## src/rtl/regfile_wb_arbiter.sv

```systemverilog
// Write-port arbiter and read-forwarding controller for a 32x32 register file.
// Two writeback requesters (req0 = ALU, req1 = load) share the single write
// port round-robin. The winning write is registered into an output stage that
// drives the register file, and reads are forwarded from that stage.
module regfile_wb_arbiter #(
    parameter int AW                 = 5,
    parameter int DW                 = 32,
    parameter bit ZERO_REG_HARDWIRED = 1'b1
) (
    input  logic          clk,
    input  logic          reset,
    input  logic          hold,
    input  logic          req0_valid,
    input  logic [AW-1:0] req0_addr,
    input  logic [DW-1:0] req0_data,
    output logic          req0_ready,
    input  logic          req1_valid,
    input  logic [AW-1:0] req1_addr,
    input  logic [DW-1:0] req1_data,
    output logic          req1_ready,
    output logic          rf_we,
    output logic [AW-1:0] rf_a3,
    output logic [DW-1:0] rf_wd,
    input  logic [AW-1:0] rd_a1,
    input  logic [AW-1:0] rd_a2,
    input  logic [DW-1:0] rf_rd1,
    input  logic [DW-1:0] rf_rd2,
    output logic [DW-1:0] rd1,
    output logic [DW-1:0] rd2
);

    // 1 = requester 1 won the most recent transfer, so requester 0 wins next conflict
    logic          last_grant_reg;
    logic          rf_we_reg;
    logic [AW-1:0] rf_a3_reg;
    logic [DW-1:0] rf_wd_reg;

    logic          grant0;
    logic          grant1;
    logic          xfer;
    logic [AW-1:0] win_addr;
    logic [DW-1:0] win_data;
    logic          win_is_zero;

    // Round-robin grant from the current cycle's valids; stall and reset block it
    always_comb begin
        grant0 = 1'b0;
        grant1 = 1'b0;
        if (!reset && !hold) begin
            if (req0_valid && req1_valid) begin
                grant0 = last_grant_reg;
                grant1 = !last_grant_reg;
            end else begin
                grant0 = req0_valid;
                grant1 = req1_valid;
            end
        end
    end

    // A grant is only ever issued to a valid requester, so grant implies transfer
    assign xfer        = grant0 | grant1;
    assign win_addr    = grant1 ? req1_addr : req0_addr;
    assign win_data    = grant1 ? req1_data : req0_data;
    assign win_is_zero = ZERO_REG_HARDWIRED && (win_addr == '0);

    assign req0_ready = grant0;
    assign req1_ready = grant1;

    // Output stage: capture the winning write, retire it after one cycle
    always_ff @(posedge clk) begin
        if (reset) begin
            last_grant_reg <= 1'b1;
            rf_we_reg      <= 1'b0;
            rf_a3_reg      <= '0;
            rf_wd_reg      <= '0;
        end else if (xfer) begin
            last_grant_reg <= grant1;
            rf_a3_reg      <= win_addr;
            rf_wd_reg      <= win_data;
            rf_we_reg      <= !win_is_zero;
        end else begin
            rf_we_reg      <= 1'b0;
        end
    end

    assign rf_we = rf_we_reg;
    assign rf_a3 = rf_a3_reg;
    assign rf_wd = rf_wd_reg;

    // Forwarding: the write in the output stage is not yet in the array, so
    // a matching read takes the staged data instead of the array output
    logic [AW-1:0] rd_addr [2];
    logic [DW-1:0] rd_raw  [2];
    logic [DW-1:0] rd_fwd  [2];

    assign rd_addr[0] = rd_a1;
    assign rd_addr[1] = rd_a2;
    assign rd_raw[0]  = rf_rd1;
    assign rd_raw[1]  = rf_rd2;

    generate
        for (genvar gi = 0; gi < 2; gi++) begin : g_fwd
            assign rd_fwd[gi] = (rf_we_reg && (rf_a3_reg == rd_addr[gi])) ? rf_wd_reg : rd_raw[gi];
        end
    endgenerate

    assign rd1 = rd_fwd[0];
    assign rd2 = rd_fwd[1];

endmodule

```

## config.mk

```make
export PLATFORM = ihp-sg13g2
export DESIGN_NAME = regfile_wb_arbiter
export DESIGN_NICKNAME = d
export VERILOG_FILES = /design/src/rtl/regfile_wb_arbiter.sv
export SDC_FILE = /design/constraint.sdc
export NUM_CORES = 1
export LEC_CHECK = 0
export ABC_AREA = 1
export BUFFER_PORTS_ARGS = -buffer_cell sg13g2_buf_4
export CAP_MARGIN = 5
export CORE_ASPECT_RATIO = 0.5
export CORE_MARGIN = 20
export CORE_UTILIZATION = 31
export DETAILED_ROUTE_END_ITERATION = 8
export PLACE_DENSITY = 0.7
export SKIP_LAST_GASP = 1
export SYNTH_ARGS = -nofsm -noshare
export SYNTH_HDL_FRONTEND = slang
export SYNTH_SLANG_ARGS = --single-unit
```

## constraint.sdc

```tcl
create_clock -name clk -period 0.95 [get_ports clk]
set_input_delay 0.095 -clock clk [delete_from_list [all_inputs] [get_ports clk]]
set_output_delay 0.095 -clock clk [all_outputs]
set_load 0.01 [all_outputs]
```

== After elaboration in Yosys (flattened, before gate mapping) ==
Cells that the tools add are included.

* Register bits after elaboration: 39
* Input port bits: 153
* Output and inout bits: 104
* Word-level logic and storage cells: 26

* Equal/unequal tests: 2
* Mux-type cells: 8
* Bitwise operators: 2
* Reduce and logical (&&, ||, !) cells: 10

{| class="wikitable"
|+ Operators by type and width
! kind !! number
|-
| $mux W32 || 3
|-
| $eq A5 B5 Y1 || 2
|-
| $logic_not A5 Y1 || 1
|-
| $mux W5 || 1
|-
| $logic_and A1 B1 Y1 || 4
|-
| $logic_not A1 Y1 || 4
|-
| $mux W1 || 4
|-
| $reduce_or A2 Y1 || 1
|-
| $not A1 Y1 || 1
|-
| $or A1 B1 Y1 || 1
|}

== Longest topological paths before layout ==
Gate-level depths: netlist of run 1.

* Depth in word-level cells: 6
* Depth in mapped cells: 10

== Worst setup path before layout of run 1 ==
No wires, ideal clock.

* Path kind: flip-flop to output port
* Start point: reg rf_a3_reg[0], in the netlist rf_a3[0]
* End point: out rd2[0]
* Arrival time: 0.893 ns
* Data required time: 0.855 ns
* Slack: -0.038 ns
* Stages on the path, launching flop included: 10
* Path buffers: 2
* Path through: dfrbpq_1 -> inv_1 -> nand2_1 -> nand3_1 -> nor4_1 -> buf_2 -> nand2_2 -> buf_2 -> nand2_1 -> nand2_1

* Word-level cells in the longest chain between the ends: 3

{| class="wikitable"
|+ RTL lines
! element !! line !! RTL
|-
| from (decl) || 35 || <nowiki>logic [AW-1:0] rf_a3_reg;</nowiki>
|-
| from (signal assigned) || 78 || <nowiki>rf_a3_reg <= win_addr;</nowiki>
|-
| $eq A5 B5 Y1 || 103 || <nowiki>assign rd_fwd[gi] = (rf_we_reg && (rf_a3_reg == rd_addr[gi])) ? rf_wd_reg : rd_raw[gi];</nowiki>
|-
| $logic_and A1 B1 Y1 || 103 ||
|-
| $mux W32 || 103 ||
|-
| to (decl) || 29 || <nowiki>output logic [DW-1:0] rd2</nowiki>
|}

Every way passes these cells.

== Worst setup path in the final report of run 1 ==
* Start point: reg rf_a3_reg[0], in the netlist rf_a3[0]
* End point: out rd1[10]

* Word-level cells in the longest chain between the ends: 3

{| class="wikitable"
|+ RTL lines
! element !! line !! RTL
|-
| $eq A5 B5 Y1 || 103 ||
|-
| $logic_and A1 B1 Y1 || 103 ||
|-
| $mux W32 || 103 ||
|-
| to (decl) || 28 || <nowiki>output logic [DW-1:0] rd1,</nowiki>
|}

Every way passes these cells.

==> results.toml, run 1 <==
[outcome]
status = "finished with violations"
violations = "setup timing"

[critical_path]
path_buf_inv = 4
critical_path.top_delay_family = "simple AND/OR/NAND/NOR gates"
crit_required_ns = 0.85
slowest_delay_ns = 0.22
critPathMaxFanout = 5
start_kind = "register"
path_common_cell = "nand2_2"
worstPathCellList = "inv_2 -> a22oi_1 -> and3_2 -> nand2_2 -> buf_8 -> buf_1 -> nand2_2 -> nand2_2 -> buf_8"
crit_type = "register to primary output"
arrival_ns = 1.22
cp-end-kind = "primary output"
cp_slowest_cell = "and3_2"

[floorplanning]
num_rows = 25
dieArea_um2 = 33400
initial_utilization_pct = 32.7
boundaryPins = 257
die_h_um = 140
die_w_um = 239
core-area_um2 = 18800
tap_cells = 0

[synthesis]
ys_types = 27
yosysSeqAreaShare_pct = 31.1
synth_cells = 506
synth_top_cell_by_area = "dfrbpq_1"
synth_mux_area_share_pct = 0
yosys.area_share.simple_pct = 48.0
avgSynthCellArea_um2 = 12.1
synthXorXnorAreaFrac_pct = 1.18
syn-cell-area_um2 = 6140
synth_top_area_share_pct = 31.1
ys_ff_latch = 39
ys_top_cells_by_area = "dfrbpq_1 31%, nand2_1 20%, nand3_1 16%"
synth_comb_area_leader = "simple AND/OR/NAND/NOR gates"
ys_warn_count = 1
synth_compound_area_share_pct = 6.91

[clocking]
cts_hold_buf = 0
cts_buffers = 9
clock_path_buffers = 2
clockRootBuffer = "buf_8"
cts_tree = "done"
clock_latency_ns = 0.17
htree_levels = 3
cts.sinks = 39
clkTransAtPathRegs_ns = 0.03

[cells_and_area]
ff_latch_area_um2 = 1920
final_common_cell = "buf_4"
final_util_pct = 67.3
multi_input_area_um2 = 3970
diodes = 0
layout.filler_cells = 917
finalNetCount = 1041
layout-drive-gt1-share_pct = 55.4
final_cells = 893
largest_register_ffs = 32
syn_to_final_growth_pct = 106
final_cell_mix = "253 x buf_4, 133 x nand2_2, 105 x nand3_1"

[detailed_routing]
vias_per_cell = 5.09
drc_errors = 0
dr_total_vias = 4541
dr.first_iter.drc_count = 225
wl_mm = 25.2
wire_per_inst_um = 28.2
drtPass1Iterations = 4
antenna_left = 0

[power]
p_leak_nw = 537
ir_drop_v = 0.0110
p_per_area_nw_per_um2 = 415

[grt]
groute.usage.overall_pct = 9.42
grt-ovfl-total = 0
antenna_found_initial = 0
grt_max_degree = 9
grt_pass1_vias = 4695
grt_pass1_wl_mm = 35.7

[timing]
drv_fanout = 0
drv_slew = 0
maxSlewHeadroom_pct = 92.3
fin_crit_ns = 1.31
fmax_ghz = 0.763
worst_pin_slew_ns = 0.192
setup_viol = 102
tns_ns = -22.64
fin_ws_ns = -0.361
rsz0062_at_grt = "true"
finalHoldViolCount = 0
finalCritPeriodShare_pct = 138
fin_skew_ns = 0.00257

[place]
dp_hpwl_mm = 21.2
port-buffer-count = 256
placedCellCount = 853
place_congestion = 0.526
post-place-ws_ns = -0.168

[job]
drv_cap = 0

[hold_path]
hp-class = "primary input to register"
[routing by layer]
metal   wire (um)  track usage [%]  up-vias
Metal5          0                0        -
Metal4        528                0        0
Metal3       8300             11.8       81
Metal2      16400             27.9     2057
Metal1          -                -     2403
[tightest hold or removal path: stages]
cell and delay, ns:
buf_4 0.05, nand2b_1 0.07, nand3_1 0.04, a21oi_1 0.05
[power breakdown]
part / total, mW / switching [mW] / internal (mW)
Clock: 1.24 / 0.468 / 0.769
Combinational: 1.59 / 0.601 / 0.992
Sequential: 2.41 / 0.0715 / 2.34
Total: 5.24 / 1.14 / 4.10
[stage by stage]
step	hold WS [ns]	instance area, um^2	power, mW
detailed placement	0.335	10900	3.76
floorplan	0.210	6610	2.93
global placement	0.325	10900	3.74
global route	0.182	12600	5.42
CTS	0.171	12100	5.16
finish	0.179	12600	5.24
[logic make-up after synthesis]
kind of cell,after synthesis
buf+inv,57
simple gates,358
flops,39
compound gates,46
xor+xnor,5
other cells,1
[layout make-up]
type | count | share of cell area (%)
tie | 39 | 2.24
timing repair buffer | 375 | 47.9
sequential | 39 | 15.2
clock buffer | 15 | 2.03
inverter | 15 | 1.13
clock inverter | 1 | 0.0431
multi-input combinational | 409 | 31.5
[cell usage after synthesis]
cell type,number
inv_2,1
xor2_1,4
buf_8,12
nand2_2,4
inv_1,13
nor2_1,3
buf_1,13
o21ai_1,6
buf_2,12
nor4_1,1
nand2_1,171
a22oi_1,1
inv_8,1
and3_1,1
tiehi,1
nand3_1,105
xnor2_1,1
buf_4,1
a221oi_1,1
a21oi_1,38
nor2b_1,2
nor3_1,1
nand3b_1,1
dfrbpq_1,39
buf_16,4
nor2_2,1
nand2b_1,68
[final timing paths]
kind | startpoint | end | slack [ns] | cells past startpoint
worst min register to register | rf_wd[13]$_SDFFE_PP0P_ | rf_wd[13]$_SDFFE_PP0P_ | 0.33 | 2
worst max register to register | last_grant_reg$_SDFFE_PP1P_ | rf_wd[27]$_SDFFE_PP0P_ | -0.11 | 9
worst min-delay path | req0_data[16] | rf_wd[16]$_SDFFE_PP0P_ | 0.18 | 4
worst max-delay path | rf_a3[0]$_SDFFE_PP0P_ | rd1[10] | -0.36 | 9
[repair_timing]
action	in CTS	in global routing
pin swaps	67	39
setup buffers	14	11
resized for setup	127	66
setup endpoints to repair	103	104
(Power assumes the default switching activity.)
==> inputs of run 2 (changes only) <==
MAX_ROUTING_LAYER = Metal4   (was unset)
==> run 2 against run 1 <==
The flow still finishes with violations (setup timing). Core utilization decreased by 0.46 points. Largest cell class unchanged. Sequential power about the same. Global-route usage grew 3.7 points. Wire length down 0.31%. First-iteration DRC count is 15% higher. Sequential cell count unchanged. Total power down 0.37%. Cell count stayed put. Highest routed layer unchanged. Clock-buffer cell count stayed put. Critical path type unchanged.
==> results.toml, run 2 (synthesis gave the netlist of run 1 again) <==
[outcome]
status = "finished with violations"
violations = "setup timing"

[cells_and_area]
final_common_cell = "buf_4"
layout-drive-gt1-share_pct = 54.9
syn_to_final_growth_pct = 104
diodes = 0
fin_area_um2 = 12500
largest_register_ffs = 32
final_cell_mix = "253 x buf_4, 129 x nand2_2, 105 x nand3_1"
layout.filler_cells = 931
finalNetCount = 1041

[grt]
antenna_found_initial = 0
groute.usage.overall_pct = 13.1
grt-ovfl-total = 0
grt_pass1_vias = 4727
grt_max_degree = 9
grt_pass1_wl_mm = 35.7

[critical_path]
cp-end-kind = "primary output"
critPathMaxFanout = 8
r2r_start = "last_grant_reg$_SDFFE_PP1P_"
crit_type = "register to primary output"
arrival_ns = 1.21
r2r_cells = 9
start_kind = "register"
crit_required_ns = 0.85
ff2ff_setup_slack_ns = -0.07
reg2reg_to = "rf_wd[27]$_SDFFE_PP0P_"

[floorplanning]
num_rows = 25
boundaryPins = 257
die_h_um = 140
initial_utilization_pct = 32.7
tap_cells = 0
dieArea_um2 = 33400
core-area_um2 = 18800
die_w_um = 239

[clocking]
clock_latency_ns = 0.17
cts.sinks = 39
clock_path_buffers = 2
cts_tree = "done"
clkTransAtPathRegs_ns = 0.03
cts_buffers = 9
htree_levels = 3
clockRootBuffer = "buf_8"

[detailed_routing]
wl_metal3_mm = 8.29
wire_per_inst_um = 28.1
routed-wl-metal4_um = 773
dr.first_iter.drc_count = 258
dr_total_vias = 4574
wl_mm = 25.1
wl_metal2_mm = 16.1
drtPass1Iterations = 4
vias_per_cell = 5.12
drc_errors = 0
antenna_left = 0

[timing]
maxSlewHeadroom_pct = 91.1
finalHoldViolCount = 0
finalCritPeriodShare_pct = 137
fmax_ghz = 0.768
drv_slew = 0
setup_viol = 102
fin_ws_ns = -0.353
worst_pin_slew_ns = 0.222
holdWs_ns = 0.181
tns_ns = -21.92
fin_skew_ns = 0.00213
rsz0062_at_grt = "true"
fin_crit_ns = 1.30
drv_fanout = 0

[power]
ir_drop_v = 0.0110
p_per_area_nw_per_um2 = 416
power.total_mw = 5.22
p_leak_nw = 539

[place]
place_congestion = 0.652
place_area_um2 = 10900
dp_hpwl_mm = 21.2
port-buffer-count = 256
post-place-ws_ns = -0.168

[hold_path]
worstHoldPathCells = 4
worstHoldStart = "req1_data[15]"
hold_path_end = "rf_wd[15]$_SDFFE_PP0P_"
hp-class = "primary input to register"

[job]
drv_cap = 0
==> run 2: cell types whose count changed in the layout (fill, tap and decap cells not counted) <==
cell,before,now
a21oi_1,30,29
a21oi_2,8,9
buf_1,51,53
buf_16,18,16
buf_2,11,10
buf_8,57,58
inv_16,2,1
inv_8,0,1
nand2_1,42,46
nand2_2,133,129
==> run 2: power breakdown <==
part	switching (mW)	internal (mW)	total [mW]
Clock	0.468	0.769	1.24
Sequential	0.0700	2.34	2.41
Combinational	0.596	0.979	1.57
Total	1.13	4.08	5.22
==> run 2: per-layer routing <==
layer	up-vias	global-route usage, %	part of all wire, %
Metal4	0	0	3.1
Metal1	2407	-	-
Metal5	-	-	0
Metal3	105	11.8	33
Metal2	2062	27.9	64
==> run 2: timing repair <==
action	CTS	global route
hold buffers	0	0
pin swaps	67	25
setup buffers	14	10
resized for setup	127	56
endpoints found under the hold margin	0	0
setup endpoints to repair	103	103
==> run 2: area by class of cell <==
class                   instances  area [um^2]  share of cell area, %
repair buffers                375         5990                   47.7
multi-input cells             409         3960                   31.6
flip-flops and latches         39         1920                   15.3
tie cells                      39          283                   2.26
clock buffers                  15          256                   2.04
inverters                      15          127                   1.01
clock inverters                 1         5.44                 0.0434
==> run 2: worst max-delay path, cell delays in order, from the launching register on <==
cell and delay [ns]:
dfrbpq_2 0.20, inv_2 0.04, nand2_2 0.03, nand3_1 0.07, nor4_1 0.14, buf_2 0.14, nand2_2 0.06, buf_8 0.11
buf_16 0.09, nand2_2 0.03, nand2_2 0.05, buf_8 0.08
==> run 2: per-stage QoR <==
step / instances / utilization, %
after CTS: 883 / 64.6
after detailed placement: 853 / 58.0
after floorplan: 544 / -
final: 893 / 66.8
after global routing: 893 / 66.8
after global placement: 853 / 58.0
==> run 2: worst max-delay path by stage <==
stage | from | endpoint | slack (ns) | cells past startpoint
4_1_cts | rf_a3[0]$_SDFFE_PP0P_ | rd2[15] | -0.34 | 11
5_1_grt | rf_a3[0]$_SDFFE_PP0P_ | rd2[24] | -0.43 | 11
3_3_place_gp | rf_a3[1]$_SDFFE_PP0P_ | rd1[23] | -0.16 | 8
3_5_place_dp | rf_a3[1]$_SDFFE_PP0P_ | rd1[23] | -0.17 | 8
2_1_floorplan | rf_a3[4]$_SDFFE_PP0P_ | rd2[0] | -0.02 | 7
6_report | rf_a3[0]$_SDFFE_PP0P_ | rd2[28] | -0.35 | 11
==> inputs of run 3 (changes only) <==
CTS_BUF_LIST = sg13g2_buf_16   (was unset)
==> run 3 against run 2 <==
The flow still finishes with violations (setup timing). Global-route usage grew 0.23 points. Hold slack gained 0.0094 ns. Fmax grew 1.4%. Cell count shrank 0.11%. Sequential share of layout area shrank 0.20 points. Critical path type unchanged. Critical endpoint is now rd2[24].
==> results.toml, run 3 (synthesis gave the netlist of run 1 again) <==
[hold_path]
hp-class = "primary input to register"

[grt]
groute.usage.overall_pct = 13.3
grt_pass1_wl_mm = 36.2
antenna_found_initial = 0
grt-ovfl-total = 0
grt_max_degree = 9
grt_pass1_vias = 4759

[critical_path]
crit_required_ns = 0.85
slowest_delay_ns = 0.19
crit_type = "register to primary output"
timing.critical_path.to = "rd2[24]"
arrival_ns = 1.19
r2r_start = "last_grant_reg$_SDFFE_PP1P_"
start_kind = "register"
path_common_cell = "nand2_2"
reg2reg_to = "rf_wd[27]$_SDFFE_PP0P_"
ff2ff_setup_slack_ns = -0.09
r2r_cells = 9
critPathMaxFanout = 8
startpoint = "rf_a3[0]$_SDFFE_PP0P_"
cp_slowest_cell = "dfrbpq_2"
cp-end-kind = "primary output"
worstPathCellList = "inv_2 -> nand2_2 -> nand3_1 -> nor4_1 -> buf_2 -> nand2_2 -> buf_8 -> buf_1 -> nand2_2 -> nand2_2 -> buf_4"

[power]
p_per_area_nw_per_um2 = 470
ir_drop_v = 0.0152
power.total_mw = 5.98
p_leak_nw = 534

[clocking]
clock_latency_ns = 0.16
cts.sinks = 39
cts_buffers = 9
clock_path_buffers = 2
clockRootBuffer = "buf_16"
cts_tree = "done"
htree_levels = 3
cts_hold_buf = 0
clkTransAtPathRegs_ns = 0.02

[cells_and_area]
syn_to_final_growth_pct = 107
final_common_cell = "buf_4"
diodes = 0
final_cells = 892
layout-drive-gt1-share_pct = 55.0
final_util_pct = 67.7
finalNetCount = 1040
final_cell_mix = "256 x buf_4, 127 x nand2_2, 105 x nand3_1"
largest_register_ffs = 32

[timing]
drv_slew = 0
fmax_ghz = 0.778
finalCritPeriodShare_pct = 135
fin_crit_ns = 1.29
holdWs_ns = 0.191
fin_skew_ns = 0.000980
tns_ns = -21.15
finalHoldViolCount = 0
drv_fanout = 0
rsz0062_at_grt = "true"
worst_pin_slew_ns = 0.201
setup_viol = 99
maxSlewHeadroom_pct = 92.0
fin_ws_ns = -0.335

[floorplanning]
boundaryPins = 257
core-area_um2 = 18800
num_rows = 25
initial_utilization_pct = 32.7
tap_cells = 0
die_w_um = 239
die_h_um = 140
dieArea_um2 = 33400

[detailed_routing]
drc_errors = 0
wl_mm = 25.4
vias_per_cell = 5.13
dr_total_vias = 4573
antenna_left = 0
wire_per_inst_um = 28.4
drtPass1Iterations = 4
dr.first_iter.drc_count = 235

[place]
port-buffer-count = 256
dp_hpwl_mm = 21.2
placedCellCount = 853
place_congestion = 0.652

[job]
drv_cap = 0

[outcome]
status = "finished with violations"
violations = "setup timing"
run 3: worst max-delay path: cells and delay by family, from the launching register on:
| kind | cells | cell delay, ns |
|---|---|---|
| AND/OR/NAND/NOR | 6 | 0.39 |
| buffers and inverters | 5 | 0.45 |
| flip-flops | 1 | 0.19 |
run 3: final cells by class:
type	count	area, um^2
repair buffers	374	5960
multi-input cells	409	3970
fillers	915	6070
flip-flops and latches	39	1920
inverters	15	127
clock inverters	7	38.1
clock buffers	9	408
tie cells	39	283
run 3: what timing repair did:
action                     4_1_cts  5_1_grt
setup endpoints to repair      103      103
pin swaps                       66       30
setup buffers                   14       10
resized for setup              139       44
run 3: worst min-delay path by stage:
stage	start	cells past startpoint	endpoint	slack (ns)
after floorplan	reset	2	rf_wd[13]$_SDFFE_PP0P_	0.21
after global routing	req0_data[1]	4	rf_wd[1]$_SDFFE_PP0P_	0.19
after detailed placement	rf_wd[20]$_SDFFE_PP0P_	2	rf_wd[20]$_SDFFE_PP0P_	0.34
final	req0_data[16]	4	rf_wd[16]$_SDFFE_PP0P_	0.19
after CTS	req0_data[27]	4	rf_wd[27]$_SDFFE_PP0P_	0.18
after global placement	rf_wd[2]$_SDFFE_PP0P_	2	rf_wd[2]$_SDFFE_PP0P_	0.33
run 3: through the flow:
step / cell area (um^2) / worst slack, ns
finish: 12700 / -0.335
global route: 12700 / -0.414
CTS: 12400 / -0.327
detailed placement: 10900 / -0.168
global placement: 10900 / -0.164
floorplan: 6610 / -0.0218
run 3: power breakdown:
group          internal, mW  switching [mW]  total [mW]
clock                  1.40           0.597        1.99
combinational         0.977           0.596        1.57
sequential             2.34          0.0701        2.41
total                  4.71            1.26        5.98
run 3: metal layers:
layer / share of wire, % / global-route usage [%] / routed length, um
Metal2: 64 / 28.3 / 16100
Metal5: 0 / - / 0
Metal4: 3.0 / 0 / 769
Metal3: 33 / 12.1 / 8480
